`config.mk`:
```
export PLATFORM = asap7
export DESIGN_NAME = dram_arbiter
export DESIGN_NICKNAME = d
export VERILOG_FILES = /design/src/rtl/dram_arbiter.sv
export SDC_FILE = /design/constraint.sdc
export NUM_CORES = 1
export LEC_CHECK = 0
export BUFFER_PORTS_ARGS = -buffer_cell BUFx4_ASAP7_75t_R
export CAP_MARGIN = 40
export CELL_PAD_IN_SITES_DETAIL_PLACEMENT = 1
export CELL_PAD_IN_SITES_GLOBAL_PLACEMENT = 2
export CORE_UTILIZATION = 23
export CORNER = WC
export DETAILED_ROUTE_END_ITERATION = 8
export GPL_ROUTABILITY_DRIVEN = 0
export GPL_TIMING_DRIVEN = 0
export PLACE_DENSITY = 0.86
export SYNTH_ARGS = -nofsm -noshare
export SYNTH_HDL_FRONTEND = slang
export SYNTH_SLANG_ARGS = --single-unit
```
`constraint.sdc`:
```
# times in ps, capacitances in fF
create_clock -name clk -period 470 [get_ports clk]
set_clock_uncertainty 20 [all_clocks]
set_input_delay 47 -clock clk [delete_from_list [all_inputs] [get_ports clk]]
set_output_delay 47 -clock clk [all_outputs]
set_load 2 [all_outputs]
```
`src/rtl/dram_arbiter.sv`:
```
// dram_arbiter: shares the single-port data RAM between the CPU load/store
// path (priority) and one external requester. The ext port is force-granted
// after MAX_WAIT consecutive blocked cycles, stalling the CPU for that cycle.
// Optional build macro DRAM_ARB_PERF_EN adds 16-bit saturating perf counters.
module dram_arbiter #(
    parameter int AW       = 14,
    parameter int DW       = 32,
    parameter int MAX_WAIT = 4
) (
    input  logic          clk,
    input  logic          rst_n,
    input  logic          cpu_req,
    input  logic          cpu_we,
    input  logic [AW-1:0] cpu_addr,
    input  logic [DW-1:0] cpu_wdata,
    output logic [DW-1:0] cpu_rdata,
    output logic          cpu_stall,
    input  logic          ext_req,
    input  logic          ext_we,
    input  logic [AW-1:0] ext_addr,
    input  logic [DW-1:0] ext_wdata,
    output logic          ext_ack,
    output logic [DW-1:0] ext_rdata,
    output logic [AW-1:0] mem_a,
    output logic          mem_we,
    output logic [DW-1:0] mem_d,
    input  logic [DW-1:0] mem_spo,
    output logic [15:0]   perf_stall,
    output logic [15:0]   perf_ext
);
    typedef enum logic [1:0] {S_IDLE, S_WAIT, S_ACK} state_t;

    typedef struct packed {
        logic [AW-1:0] a;
        logic          we;
        logic [DW-1:0] d;
    } mem_req_t;

    localparam logic [7:0] WMAX = 8'(MAX_WAIT);

    state_t     state, state_nxt;
    logic [7:0] wcnt;
    logic       grant_ext;
    mem_req_t   cpu_side, ext_side, sel;

    // ACK is a one-cycle turnaround: ext_req is ignored there so a held
    // request cannot be granted twice in a row.
    always_comb begin
        grant_ext = ext_req && (state != S_ACK) && (!cpu_req || wcnt == WMAX);
        cpu_side  = {cpu_addr, cpu_we & cpu_req, cpu_wdata};
        ext_side  = {ext_addr, ext_we, ext_wdata};
        sel       = grant_ext ? ext_side : cpu_side;
        mem_a     = sel.a;
        mem_we    = sel.we & rst_n;
        mem_d     = sel.d;
        cpu_rdata = mem_spo;
        cpu_stall = cpu_req & grant_ext;
    end

    // Next-state logic.
    always_comb begin
        state_nxt = state;
        case (state)
            S_IDLE, S_WAIT: begin
                if (grant_ext)    state_nxt = S_ACK;
                else if (ext_req) state_nxt = S_WAIT;
                else              state_nxt = S_IDLE;
            end
            S_ACK:   state_nxt = S_IDLE;
            default: state_nxt = S_IDLE;
        endcase
    end

    // State register.
    always_ff @(posedge clk or negedge rst_n) begin
        if (!rst_n) state <= S_IDLE;
        else        state <= state_nxt;
    end

    // Blocked-cycle counter; any grant, ACK or dropped request clears it.
    always_ff @(posedge clk or negedge rst_n) begin
        if (!rst_n)
            wcnt <= '0;
        else if (state != S_ACK && ext_req && !grant_ext)
            wcnt <= (wcnt == WMAX) ? wcnt : wcnt + 8'd1;
        else
            wcnt <= '0;
    end

    // Ack pulse and read capture; a granted write returns the pre-write data.
    always_ff @(posedge clk or negedge rst_n) begin
        if (!rst_n) begin
            ext_ack   <= 1'b0;
            ext_rdata <= '0;
        end else begin
            ext_ack <= grant_ext;
            if (grant_ext) ext_rdata <= mem_spo;
        end
    end

`ifdef DRAM_ARB_PERF_EN
    logic [15:0] pstall_q, pext_q;

    // Saturating stall / ext-grant counters, cleared only by reset.
    always_ff @(posedge clk or negedge rst_n) begin
        if (!rst_n) begin
            pstall_q <= '0;
            pext_q   <= '0;
        end else begin
            if (cpu_stall && pstall_q != 16'hFFFF) pstall_q <= pstall_q + 16'd1;
            if (grant_ext && pext_q   != 16'hFFFF) pext_q   <= pext_q + 16'd1;
        end
    end

    assign perf_stall = pstall_q;
    assign perf_ext   = pext_q;
`else
    assign perf_stall = 16'h0;
    assign perf_ext   = 16'h0;
`endif

endmodule

```
### After elaboration in Yosys (flattened, before gate mapping)

Index checks and enable logic that the tools add are counted.

| storage, ports and cells | value |
|---|---|
| register bits after elaboration | 43 |
| output and inout port bits | 145 |
| input port bits | 130 |

| cells by class | value |
|---|---|
| equality and inequality tests | 4 |
| $add $sub $neg | 1 |
| multiplexer cells | 6 |
| bitwise gates (word level) | 3 |
| reductions and logical operators | 8 |

Operator list:

| operator | number |
|---|---|
| $mux W47 | 1 |
| $mux W8 | 2 |
| $add A8 B1 Y8 const B | 1 |
| $eq A8 B3 Y1 const B | 1 |
| $mux W2 | 2 |
| $ne A2 B2 Y1 const B | 2 |
| $and A1 B1 Y1 | 3 |
| $logic_and A1 B1 Y1 | 3 |
| $eq A2 B1 Y1 const B | 1 |
| $logic_not A1 Y1 | 2 |
| $logic_not A2 Y1 | 1 |
| $reduce_or A2 Y1 | 1 |
| $logic_or A1 B1 Y1 | 1 |
| $mux W1 | 1 |

### Longest topological paths before layout

Gate-level depths: netlist (run 1).

| depth | value |
|---|---|
| word-level depth | 6 |
| depth in mapped cells | 6 |

### Worst setup path after synthesis (run 1)

Ideal clock, no wire load.

| timing path | value |
|---|---|
| kind | reg-to-output |
| from | reg wcnt[5] |
| to | out mem_we |
| cell stages (with the launch flop) | 7 |
| path slack | 32.1 ps |
| data arrival time | 370.9 ps |
| cell sequence | DFFASRHQNx1 > AND4x1 > AND5x1 > BUFx6f > BUFx3 > OA211x2 > OA21x2 |

| between the ends | value |
|---|---|
| word-level cells in the longest chain between the ends | 5 |

RTL lines:

| element | line | source |
|---|---|---|
| start, declared | 42 | `logic [7:0] wcnt;` |
| start signal, assigned | 85 | `wcnt <= (wcnt == WMAX) ? wcnt : wcnt + 8'd1;` |
| $eq A8 B3 Y1 | 49 | `grant_ext = ext_req && (state != S_ACK) && (!cpu_req \|\| wcnt == WMAX);` |
| $logic_or A1 B1 Y1 | 49 |  |
| $logic_and A1 B1 Y1 | 49 |  |
| $mux W47 | 52 | `sel = grant_ext ? ext_side : cpu_side;` |
| $and A1 B1 Y1 | 54 | `mem_we = sel.we & rst_n;` |
| end, declared | 25 | `output logic mem_we,` |

No other way between the ends.

### Worst setup path after layout (run 1)

| timing path | value |
|---|---|
| from | reg wcnt[3] |
| to | out mem_d[26] |

| between the ends | value |
|---|---|
| word-level cells in the longest chain between the ends | 4 |

RTL lines:

| element | line | source |
|---|---|---|
| $eq A8 B3 Y1 | 49 |  |
| $logic_or A1 B1 Y1 | 49 |  |
| $logic_and A1 B1 Y1 | 49 |  |
| $mux W47 | 52 |  |
| end, declared | 26 | `output logic [DW-1:0] mem_d,` |

No other way between the ends.

==> flow_metrics.py, run 1 <==
metrics = {
    "logic_synthesis": {
        "synth_cells": 406,
        "synth_seq_cells": 43,
        "yosys.area.top_type": "DFFASRHQNx1",
        "ys_seq_area_share_pct": 34.3,
        "ys_types": 22,
        "synth_area_leaders": "DFFASRHQNx1, OA211x2, BUFx2",
        "synth.top_cell.area_share_pct": 34.3,
        "yosys_warnings": 1,
        "syn-cell-area_um2": 47.6,
        "syn_avg_cell_area_um2": 0.117,
    },
    "worst_setup_path": {
        "required_ps": 403,
        "timing.rr.start": "wcnt[3]$_DFF_PN0_",
        "r2r_end": "ext_rdata[0]$_DFFE_PN0P_",
        "worstPathCellList": "AND4x1 > AND5x2 > BUFx6f > BUFx6f > OA211x2 > AO21x1 > BUFx6f",
        "crit_path_frequent_cell": "BUFx6f",
        "cp_num_buf_inv": 3,
        "cpPeakStageDelay_ps": 112,
        "rrSetupSlack_ps": 6,
        "cp_max_fo": 10,
        "path_depth": 7,
        "crit_start": "wcnt[3]$_DFF_PN0_",
        "criticalPathCategory": "flip-flop to output port",
        "cp-end-kind": "output port",
        "cp_slowest_cell": "DFFASRHQNx1",
        "rr_worst_depth": 7,
        "crit_family": "simple AND/OR/NAND/NOR gates",
        "start_kind": "flip-flop",
        "cp-endpoint": "mem_d[26]",
        "arrival_ps": 487,
    },
    "final_layout": {
        "final_cell_mix": "BUFx4, BUFx2, OA211x2, INVx1",
        "final_nets": 890,
        "mostFrequentLayoutCell": "BUFx4",
        "area_delta_synth_final_pct": 78.2,
        "fin_area_um2": 84.8,
        "final_cells": 865,
        "drive_gt1_share_pct": 63.1,
        "antenna_cells": 0,
    },
    "detailed_routing": {
        "drc": 0,
        "ant_nets": 0,
        "drt_wl_total_mm": 1.86,
        "drtIter0Drc": 105,
        "drtPass1Iterations": 4,
        "post_drt_wl_per_cell_um": 2.15,
        "via_per_inst": 6.01,
        "num_vias": 5195,
    },
    "global_route": {
        "grt_use_total_pct": 7.99,
        "grt_start_max_net_pins": 35,
        "grt_overflow_total": 0,
        "grt_pass1_vias": 5132,
        "grt_pass1_wl_mm": 2.74,
    },
    "pwr": {
        "peakVddDrop_uv": 1150,
        "comb_power_share_pct": 49.6,
        "powerDensity_nw_per_um2": 3350,
        "cell_internal_pwr_uw": 191,
        "power_switching_uw": 92.1,
        "swShare_pct": 32.4,
        "seq_power_share_pct": 31.8,
        "clockPowerShare_pct": 18.6,
        "p_leak_uw": 1.14,
        "power.total_uw": 284,
    },
    "sta": {
        "fmax_mhz": 1810,
        "setup_slack_ps": -83.5,
        "setup_viol": 48,
        "slew_headroom_pct": 24.9,
        "drv_slew": 0,
        "fin_crit_ps": 554,
        "hold_viol": 0,
        "fin_tns_setup_ps": -3691,
        "worstMarginPinSlew_ps": 240,
        "fin_crit_sh_pct": 118,
        "rsz0062_at_grt": "yes",
    },
    "floorplan": {
        "core_um2": 201,
        "dieArea_um2": 268,
        "dieWidth_um": 16.4,
        "start_util_pct": 23.7,
        "die_y_um": 16.4,
        "row_count": 52,
        "ios": 275,
    },
    "clocking": {
        "cts_max_path_buffers": 2,
        "numCtsBuffers": 5,
        "clkTransAtPathRegs_ps": 39,
        "htree_levels": 2,
        "cts_num_sinks": 43,
        "clk_latency_ps": 82,
        "cts_tree": "done",
        "root_buffer": "BUFx4",
    },
    "run": {
        "max_cap_viol_count": 0,
    },
    "placed_design": {
        "pre_cts_slack_ps": -42.6,
        "dp_hpwl_mm": 1.50,
        "placed_area_um2": 78.5,
        "placed_cells": 825,
        "portBuffers": 242,
    },
    "run_status": {
        "violations": "negative setup slack",
        "outcome": "finished, violations left",
    },
    "hold_path": {
        "hold_class": "input pin to flip-flop",
    },
}
-- routing by layer --
metal / wire, um / track usage [%] / up-vias
M2: 648 / 16.6 / 2664
M6: 0 / 0 / 0
M1: - / - / 1944
M4: 198 / 3.69 / 182
M7: 0 / 0 / -
M5: 169 / 3.68 / 0
M3: 844 / 15.3 / 405
-- kinds of logic (layout without fill, tap and decap cells) --
group | Yosys count | in the layout | synth area share, %
other | 2 | 75 | 0.184
AO/OA/AOI/OAI | 163 | 163 | 37.4
flip-flops | 43 | 43 | 34.3
AND/OR/NAND/NOR | 27 | 27 | 5.21
XOR/XNOR | 2 | 2 | 0.674
buffers and inverters | 169 | 451 | 22.3
-- sequential cells by signal, indices dropped and copies added (netlist names) --
register,cells
ext_rdata,32
state,2
ext_ack,1
wcnt,8
-- cell type report --
class	instances	area, um2
Fill cell	1367	116
Timing Repair Buffer	276	29.1
Multi-Input combinational cell	192	20.7
Sequential cell	43	16.3
Buffer	97	8.41
Tie cell	75	3.28
Inverter	70	3.06
Tap cell	104	3.03
Clock buffer	8	0.860
-- power by group through the flow --
stage | registers [uW] | clock network [uW] | logic [uW]
after floorplan | 91.5 | 0 | 62.3
after global placement | 92.4 | 0 | 131
after detailed placement | 92.7 | 0 | 132
after CTS | 90.6 | 53.6 | 137
after global routing | 91.2 | 55.8 | 148
final | 90.4 | 52.8 | 141
-- synth_stat cells (all sizes together) --
cell type and n:
OR2 2, AND3 7, OR5 2, NAND2 8, OAI21 2, XOR2 2, BUF 99, OA211 80
AND2 3, OR3 2, AND4 2, TIEHI 1, TIELO 1, DFFASRHQN 43, AOI21 33, AND5 1
AO21 46, INV 70, OA21 2
-- tightest hold or removal path: stages --
cell and delay [ps]:
BUFx4 34, INVx1 12, OA211x2 33, AOI21x1 12
-- stage by stage --
stage               hold slack, ps  utilization [%]
floorplan                    -1.25                -
finish                        6.73             42.2
global route                  4.48             42.2
global placement              63.2             39.1
CTS                           5.96             41.2
detailed placement            64.4             39.1
-- what timing repair did --
| action | CTS | global route |
|---|---|---|
| pin swaps | 4 | 6 |
| resized for setup | 48 | 64 |
| gates cloned | 3 | 2 |
| hold buffers | 6 | 0 |
| endpoints found under the hold margin | 44 | 0 |
| setup buffers | 14 | 12 |
| setup endpoints to repair | 48 | 62 |
-- worst min-delay path by stage --
stage / depth (start not counted) / endpoint / slack [ps] / startpoint
2_1_floorplan: 0 / ext_ack$_DFF_PN0_ / -1 / rst_n
3_3_place_gp: 1 / ext_rdata[2]$_DFFE_PN0P_ / 63 / ext_rdata[2]$_DFFE_PN0P_
3_5_place_dp: 1 / ext_rdata[1]$_DFFE_PN0P_ / 64 / ext_rdata[1]$_DFFE_PN0P_
4_1_cts: 4 / ext_rdata[3]$_DFFE_PN0P_ / 6 / mem_spo[3]
5_1_grt: 4 / ext_rdata[27]$_DFFE_PN0P_ / 4 / mem_spo[27]
6_report: 4 / ext_rdata[29]$_DFFE_PN0P_ / 7 / mem_spo[29]
Power figures use the tool's default switching activity.
==> run 2, diff against run 1 <==
- CELL_PAD_IN_SITES_DETAIL_PLACEMENT: 1 -> default
- CELL_PAD_IN_SITES_GLOBAL_PLACEMENT: 2 -> default
- CORE_UTILIZATION: 23 -> 43
- PLACE_DENSITY: 0.86 -> default
- PLACE_DENSITY_LB_ADDON: default -> 0.2
==> run 2 against run 1 <==
Effect of this change: routed wire length is 7.3% lower; worst hold slack got worse by 2.9 ps; maximum frequency grew 2.0%; cell count increased by 0.58%; clock power decreased by 15%; sequential cell count is the same; the flow still finishes with violations (negative setup slack); global-route usage up 4.2 points; die area down 42%; total power fell by 0.39%; register-to-register slack about the same.
==> flow_metrics.py, run 2 (synthesis results as in run 1) <==
metrics = {
    "run_status": {
        "outcome": "finished, violations left",
        "violations": "negative setup slack",
    },
    "pwr": {
        "peakVddDrop_uv": 2340,
        "power.total_uw": 283,
        "powerDensity_nw_per_um2": 3240,
        "swShare_pct": 33.1,
        "seq_power_share_pct": 31.8,
        "comb_power_share_pct": 52.3,
        "cell_internal_pwr_uw": 188,
        "power_switching_uw": 93.7,
        "p_leak_uw": 1.20,
        "clockPowerShare_pct": 15.9,
    },
    "floorplan": {
        "dieWidth_um": 12.5,
        "die_y_um": 12.5,
        "ios": 275,
        "row_count": 38,
        "core_um2": 107,
        "start_util_pct": 44.3,
        "dieArea_um2": 157,
    },
    "sta": {
        "setup_viol": 48,
        "fmax_mhz": 1840,
        "setup_slack_ps": -72.9,
        "fin_crit_sh_pct": 116,
        "worstMarginPinSlew_ps": 123,
        "hold_viol": 0,
        "fin_tns_setup_ps": -3167,
        "rsz0062_at_grt": "yes",
        "fin_crit_ps": 543,
        "slew_headroom_pct": 61.7,
        "drv_slew": 0,
    },
    "worst_setup_path": {
        "cp_max_fo": 5,
        "start_kind": "flip-flop",
        "arrival_ps": 476,
        "criticalPathCategory": "flip-flop to output port",
        "cp-end-kind": "output port",
        "required_ps": 403,
        "rr_worst_depth": 9,
    },
    "detailed_routing": {
        "dr_wl_m4_um": 257,
        "drt_wl_total_mm": 1.73,
        "drc": 0,
        "via_per_inst": 6.16,
        "ant_nets": 0,
        "wl_m2_um": 501,
        "num_vias": 5356,
        "drtIter0Drc": 195,
        "drtPass1Iterations": 4,
        "m3_length_um": 789,
        "post_drt_wl_per_cell_um": 1.98,
    },
    "final_layout": {
        "drive_gt1_share_pct": 64.6,
        "largestRegisters": "ext_rdata: 32 flops, wcnt: 8 flops, state: 2 flops",
        "mostFrequentLayoutCell": "BUFx4",
        "area_delta_synth_final_pct": 83.6,
        "final_cells": 870,
        "regMostFlops": "ext_rdata",
        "seqCellArea_um2": 16.3,
        "final_cell_mix": "BUFx4, BUFx2, OA211x2, INVx1, BUFx6f",
        "antenna_cells": 0,
        "final_nets": 923,
        "fillers": 493,
        "multi_input_area_um2": 20.7,
        "largest_reg_flops": 32,
    },
    "global_route": {
        "grt_overflow_total": 0,
        "grt_pass1_wl_mm": 2.43,
        "grt_start_max_net_pins": 44,
        "grt_pass1_vias": 5067,
        "grt_use_total_pct": 12.2,
    },
    "clocking": {
        "numCtsBuffers": 5,
        "cts_tree": "done",
        "cts_max_path_buffers": 2,
        "clk_latency_ps": 85,
        "htree_levels": 2,
        "cts_num_sinks": 43,
        "clkTransAtPathRegs_ps": 60,
        "root_buffer": "BUFx2",
    },
    "placed_design": {
        "portBuffers": 242,
        "dp_hpwl_mm": 1.32,
        "pre_cts_slack_ps": -30.8,
        "placed_cells": 797,
    },
    "run": {
        "max_cap_viol_count": 0,
    },
    "hold_path": {
        "hold_class": "input pin to flip-flop",
        "min_path_cells": 4,
    },
}
==> run 2: changes by cell type in the layout (fill, tap and decap cells not counted), sizes merged <==
| cell | change |
|---|---|
| BUF | +32 |
| INV | +1 |
==> run 2: final timing paths <==
kind	startpoint	endpoint	slack, ps
setup reg to reg	wcnt[4]$_DFF_PN0_	ext_rdata[30]$_DFFE_PN0P_	5
hold / removal	mem_spo[6]	ext_rdata[6]$_DFFE_PN0P_	4
hold reg to reg	ext_rdata[1]$_DFFE_PN0P_	ext_rdata[1]$_DFFE_PN0P_	61
max in group asynchronous	rst_n	state[1]$_DFF_PN0_	360
min in group asynchronous	rst_n	ext_rdata[22]$_DFFE_PN0P_	12
setup / recovery	wcnt[4]$_DFF_PN0_	mem_d[16]	-73
==> run 2: power groups by stage <==
| stage | logic, uW | registers [uW] | clock network (uW) |
|---|---|---|---|
| 2_1_floorplan | 62.3 | 91.5 | 0 |
| 3_3_place_gp | 129 | 92.3 | 0 |
| 3_5_place_dp | 130 | 92.6 | 0 |
| 4_1_cts | 138 | 90.2 | 45.5 |
| 5_1_grt | 154 | 90.9 | 48.0 |
| 6_report | 148 | 90.2 | 45.0 |
==> run 2: metrics by stage <==
stage               utilization (%)  hold WS (ps)  area (um2)
detailed placement             72.3          63.7        77.7
finish                         81.3          3.85        87.3
global route                   81.3         0.575        87.3
CTS                            77.6        0.0324        83.4
global placement               72.3          63.2        77.7
floorplan                         -         -1.25        50.8
==> run 2: repair_timing <==
item                       in CTS  in global routing
cloned                          1                  5
setup buffers                  17                  5
setup endpoints to repair      48                 48
pin swaps                       2                  2
hold endpoints to repair       70                  6
hold buffers                   32                  6
==> run 2: final cells by class <==
class,count,area share [%]
Buffer,98,10.4
Clock buffer,7,0.701
Clock inverter,1,0.117
Inverter,70,3.51
Multi-Input combinational cell,192,23.8
Sequential cell,43,18.7
Tap cell,76,2.54
Tie cell,75,3.76
Timing Repair Buffer,308,36.6
==> run 2: critical path, stage by stage (launching register included) <==
cell and delay (ps):
DFFASRHQNx1 101, AND4x1 54, AND5x2 58, OAI21x1 32
BUFx6f 46, BUFx6f 33, AO21x1 35, BUFx6f 29
==> run 2: layer usage <==
metal | vias to the layer above | part of all wire, % | track usage [%]
M4 | 185 | 15 | 6.20
M7 | - | 0 | 0
M2 | 2690 | 29 | 24.0
M6 | 0 | 0 | 0
M1 | 2010 | - | -
M5 | 0 | 10 | 6.14
M3 | 471 | 46 | 23.8
==> run 3, diff against run 2 <==
- CORE_UTILIZATION: 43 -> 44
- CTS_BUF_LIST: default -> BUFx2_ASAP7_75t_R
==> run 3 against run 2 <==
Effect of this change: the flow still finishes with violations (negative setup slack); maximum frequency is 0.67% higher; core utilization is 0.26 points higher; first-iteration DRC count is 37% lower; setup slack better by 3.6 ps; register-to-register slack better by 15 ps; non-clock buffer count is 3 lower; largest power group unchanged.
==> flow_metrics.py, run 3 (synthesis results as in run 1) <==
metrics = {
    "detailed_routing": {
        "num_vias": 5282,
        "drtPass1Iterations": 3,
        "via_per_inst": 6.09,
        "wl_m2_um": 491,
        "drc": 0,
        "m3_length_um": 756,
        "dr_wl_m4_um": 244,
        "post_drt_wl_per_cell_um": 1.91,
        "drtIter0Drc": 123,
        "ant_nets": 0,
        "drt_wl_total_mm": 1.65,
    },
    "pwr": {
        "clockPowerShare_pct": 14.6,
        "swShare_pct": 34.1,
        "peakVddDrop_uv": 2080,
        "p_leak_uw": 1.19,
        "seq_power_share_pct": 32.5,
        "cell_internal_pwr_uw": 182,
        "powerDensity_nw_per_um2": 3200,
        "comb_power_share_pct": 53.0,
        "power_switching_uw": 94.5,
    },
    "final_layout": {
        "fillers": 473,
        "regMostFlops": "ext_rdata",
        "largestRegisters": "ext_rdata: 32 flops, wcnt: 8 flops, state: 2 flops",
        "mostFrequentLayoutCell": "BUFx4",
        "final_cells": 867,
        "final_cell_mix": "BUFx4, BUFx2, OA211x2, INVx1, BUFx6f",
        "largest_reg_flops": 32,
        "drive_gt1_share_pct": 64.5,
        "area_delta_synth_final_pct": 82.3,
        "antenna_cells": 0,
        "final_nets": 920,
    },
    "sta": {
        "slew_headroom_pct": 65.4,
        "fin_crit_ps": 539,
        "worstMarginPinSlew_ps": 111,
        "fmax_mhz": 1850,
        "fin_crit_sh_pct": 115,
        "drv_slew": 0,
        "hold_viol": 0,
        "setup_slack_ps": -69.3,
        "rsz0062_at_grt": "yes",
        "setup_viol": 48,
    },
    "clocking": {
        "cts_num_sinks": 43,
        "clkTransAtPathRegs_ps": 70,
        "cts_tree": "done",
        "htree_levels": 2,
        "cts_max_path_buffers": 2,
        "root_buffer": "BUFx2",
        "numCtsBuffers": 5,
        "clk_latency_ps": 85,
    },
    "worst_setup_path": {
        "criticalPathCategory": "flip-flop to output port",
        "arrival_ps": 472,
        "r2r_end": "wcnt[7]$_DFF_PN0_",
        "cp-end-kind": "output port",
        "crit_path_frequent_cell": "BUFx4f",
        "crit_family": "simple AND/OR/NAND/NOR gates",
        "cp_max_fo": 10,
        "cpPeakStageDelay_ps": 101,
        "required_ps": 403,
        "worstPathCellList": "AND4x1 > AND5x2 > BUFx6f > BUFx4f > OA211x2 > AO21x1 > BUFx4f",
        "start_kind": "flip-flop",
        "timing.rr.start": "wcnt[0]$_DFF_PN0_",
        "rrSetupSlack_ps": 20,
        "cp_slowest_cell": "DFFASRHQNx1",
        "cp_num_buf_inv": 3,
        "rr_worst_depth": 5,
    },
    "floorplan": {
        "core_um2": 106,
        "dieArea_um2": 154,
        "dieWidth_um": 12.4,
        "ios": 275,
        "start_util_pct": 44.7,
        "row_count": 38,
        "die_y_um": 12.4,
    },
    "placed_design": {
        "portBuffers": 242,
        "placed_cells": 797,
        "pre_cts_slack_ps": -31.0,
        "dp_hpwl_mm": 1.28,
    },
    "global_route": {
        "grt_use_total_pct": 12.1,
        "grt_start_max_net_pins": 44,
        "grt_pass1_wl_mm": 2.43,
        "grt_pass1_vias": 5123,
        "grt_overflow_total": 0,
    },
    "run": {
        "max_cap_viol_count": 0,
    },
    "run_status": {
        "outcome": "finished, violations left",
        "violations": "negative setup slack",
    },
    "hold_path": {
        "hold_class": "input pin to async pin",
    },
}
==> run 3: layout make-up <==
cell class                 count  area (um2)  share of cell area, %
clock buffer                   5       0.365                  0.420
clock inverter                 3       0.233                  0.269
multi-input combinational    192        20.7                   23.9
inverter                      70        3.06                   3.53
tie                           75        3.28                   3.78
tap                           76        2.22                   2.56
timing repair buffer         305        31.7                   36.6
sequential                    43        16.3                   18.8
buffer                        98        8.78                   10.1
==> run 3: per-layer routing <==
layer,GRT usage (%),up-vias,share of wire [%]
M1,-,2004,-
M2,23.8,2650,30
M3,24.4,463,46
M4,6.50,165,15
M5,5.20,0,9.7
M6,0,0,0
M7,0,-,0
==> run 3: what timing repair did <==
| item | 4_1_cts | 5_1_grt |
|---|---|---|
| endpoints found under the hold margin | 68 | 8 |
| hold buffers | 31 | 8 |
| setup buffers | 20 | 3 |
| gates cloned | 2 | 1 |
| setup endpoints to repair | 48 | 48 |
| pin swaps | 3 | 1 |
==> run 3: worst register-to-register path: cells and delay by family (launching register included) <==
family / cells / stage delay (ps)
XOR/XNOR: 1 / 53
AND/OR/NAND/NOR: 3 / 183
flip-flops: 1 / 113
buffers and inverters: 1 / 54
==> run 3: power groups by stage <==
stage               clock network [uW]  registers [uW]  logic [uW]
floorplan                            0            91.5        62.3
global placement                     0            92.3         129
detailed placement                   0            92.5         130
CTS                               40.6            90.1         140
global route                      44.0            90.8         153
finish                            40.4            90.0         147
==> run 3: per-stage QoR <==
step           power, uW  hold slack (ps)  TNS, ps  area [um2]  utilization (%)
5_1_grt              288             6.35    -3704        86.7             81.5
2_1_floorplan        154            -1.25        0        50.8                -
3_5_place_dp         222             63.6     -917        77.7             73.0
6_report             277             10.1    -2874        86.7             81.5
4_1_cts              271           0.0520    -3174        84.5             79.4
3_3_place_gp         221             63.2     -723        77.7             73.0
==> run 3: worst max-delay path by stage <==
stage | from | endpoint | slack [ps] | cells after the start
floorplan | wcnt[5]$_DFF_PN0_ | mem_we | 32 | 6
global placement | wcnt[5]$_DFF_PN0_ | mem_a[9] | -27 | 6
detailed placement | wcnt[5]$_DFF_PN0_ | mem_a[9] | -31 | 6
CTS | wcnt[6]$_DFF_PN0_ | mem_d[9] | -74 | 7
global route | wcnt[3]$_DFF_PN0_ | mem_a[1] | -84 | 7
finish | wcnt[3]$_DFF_PN0_ | mem_a[1] | -69 | 7
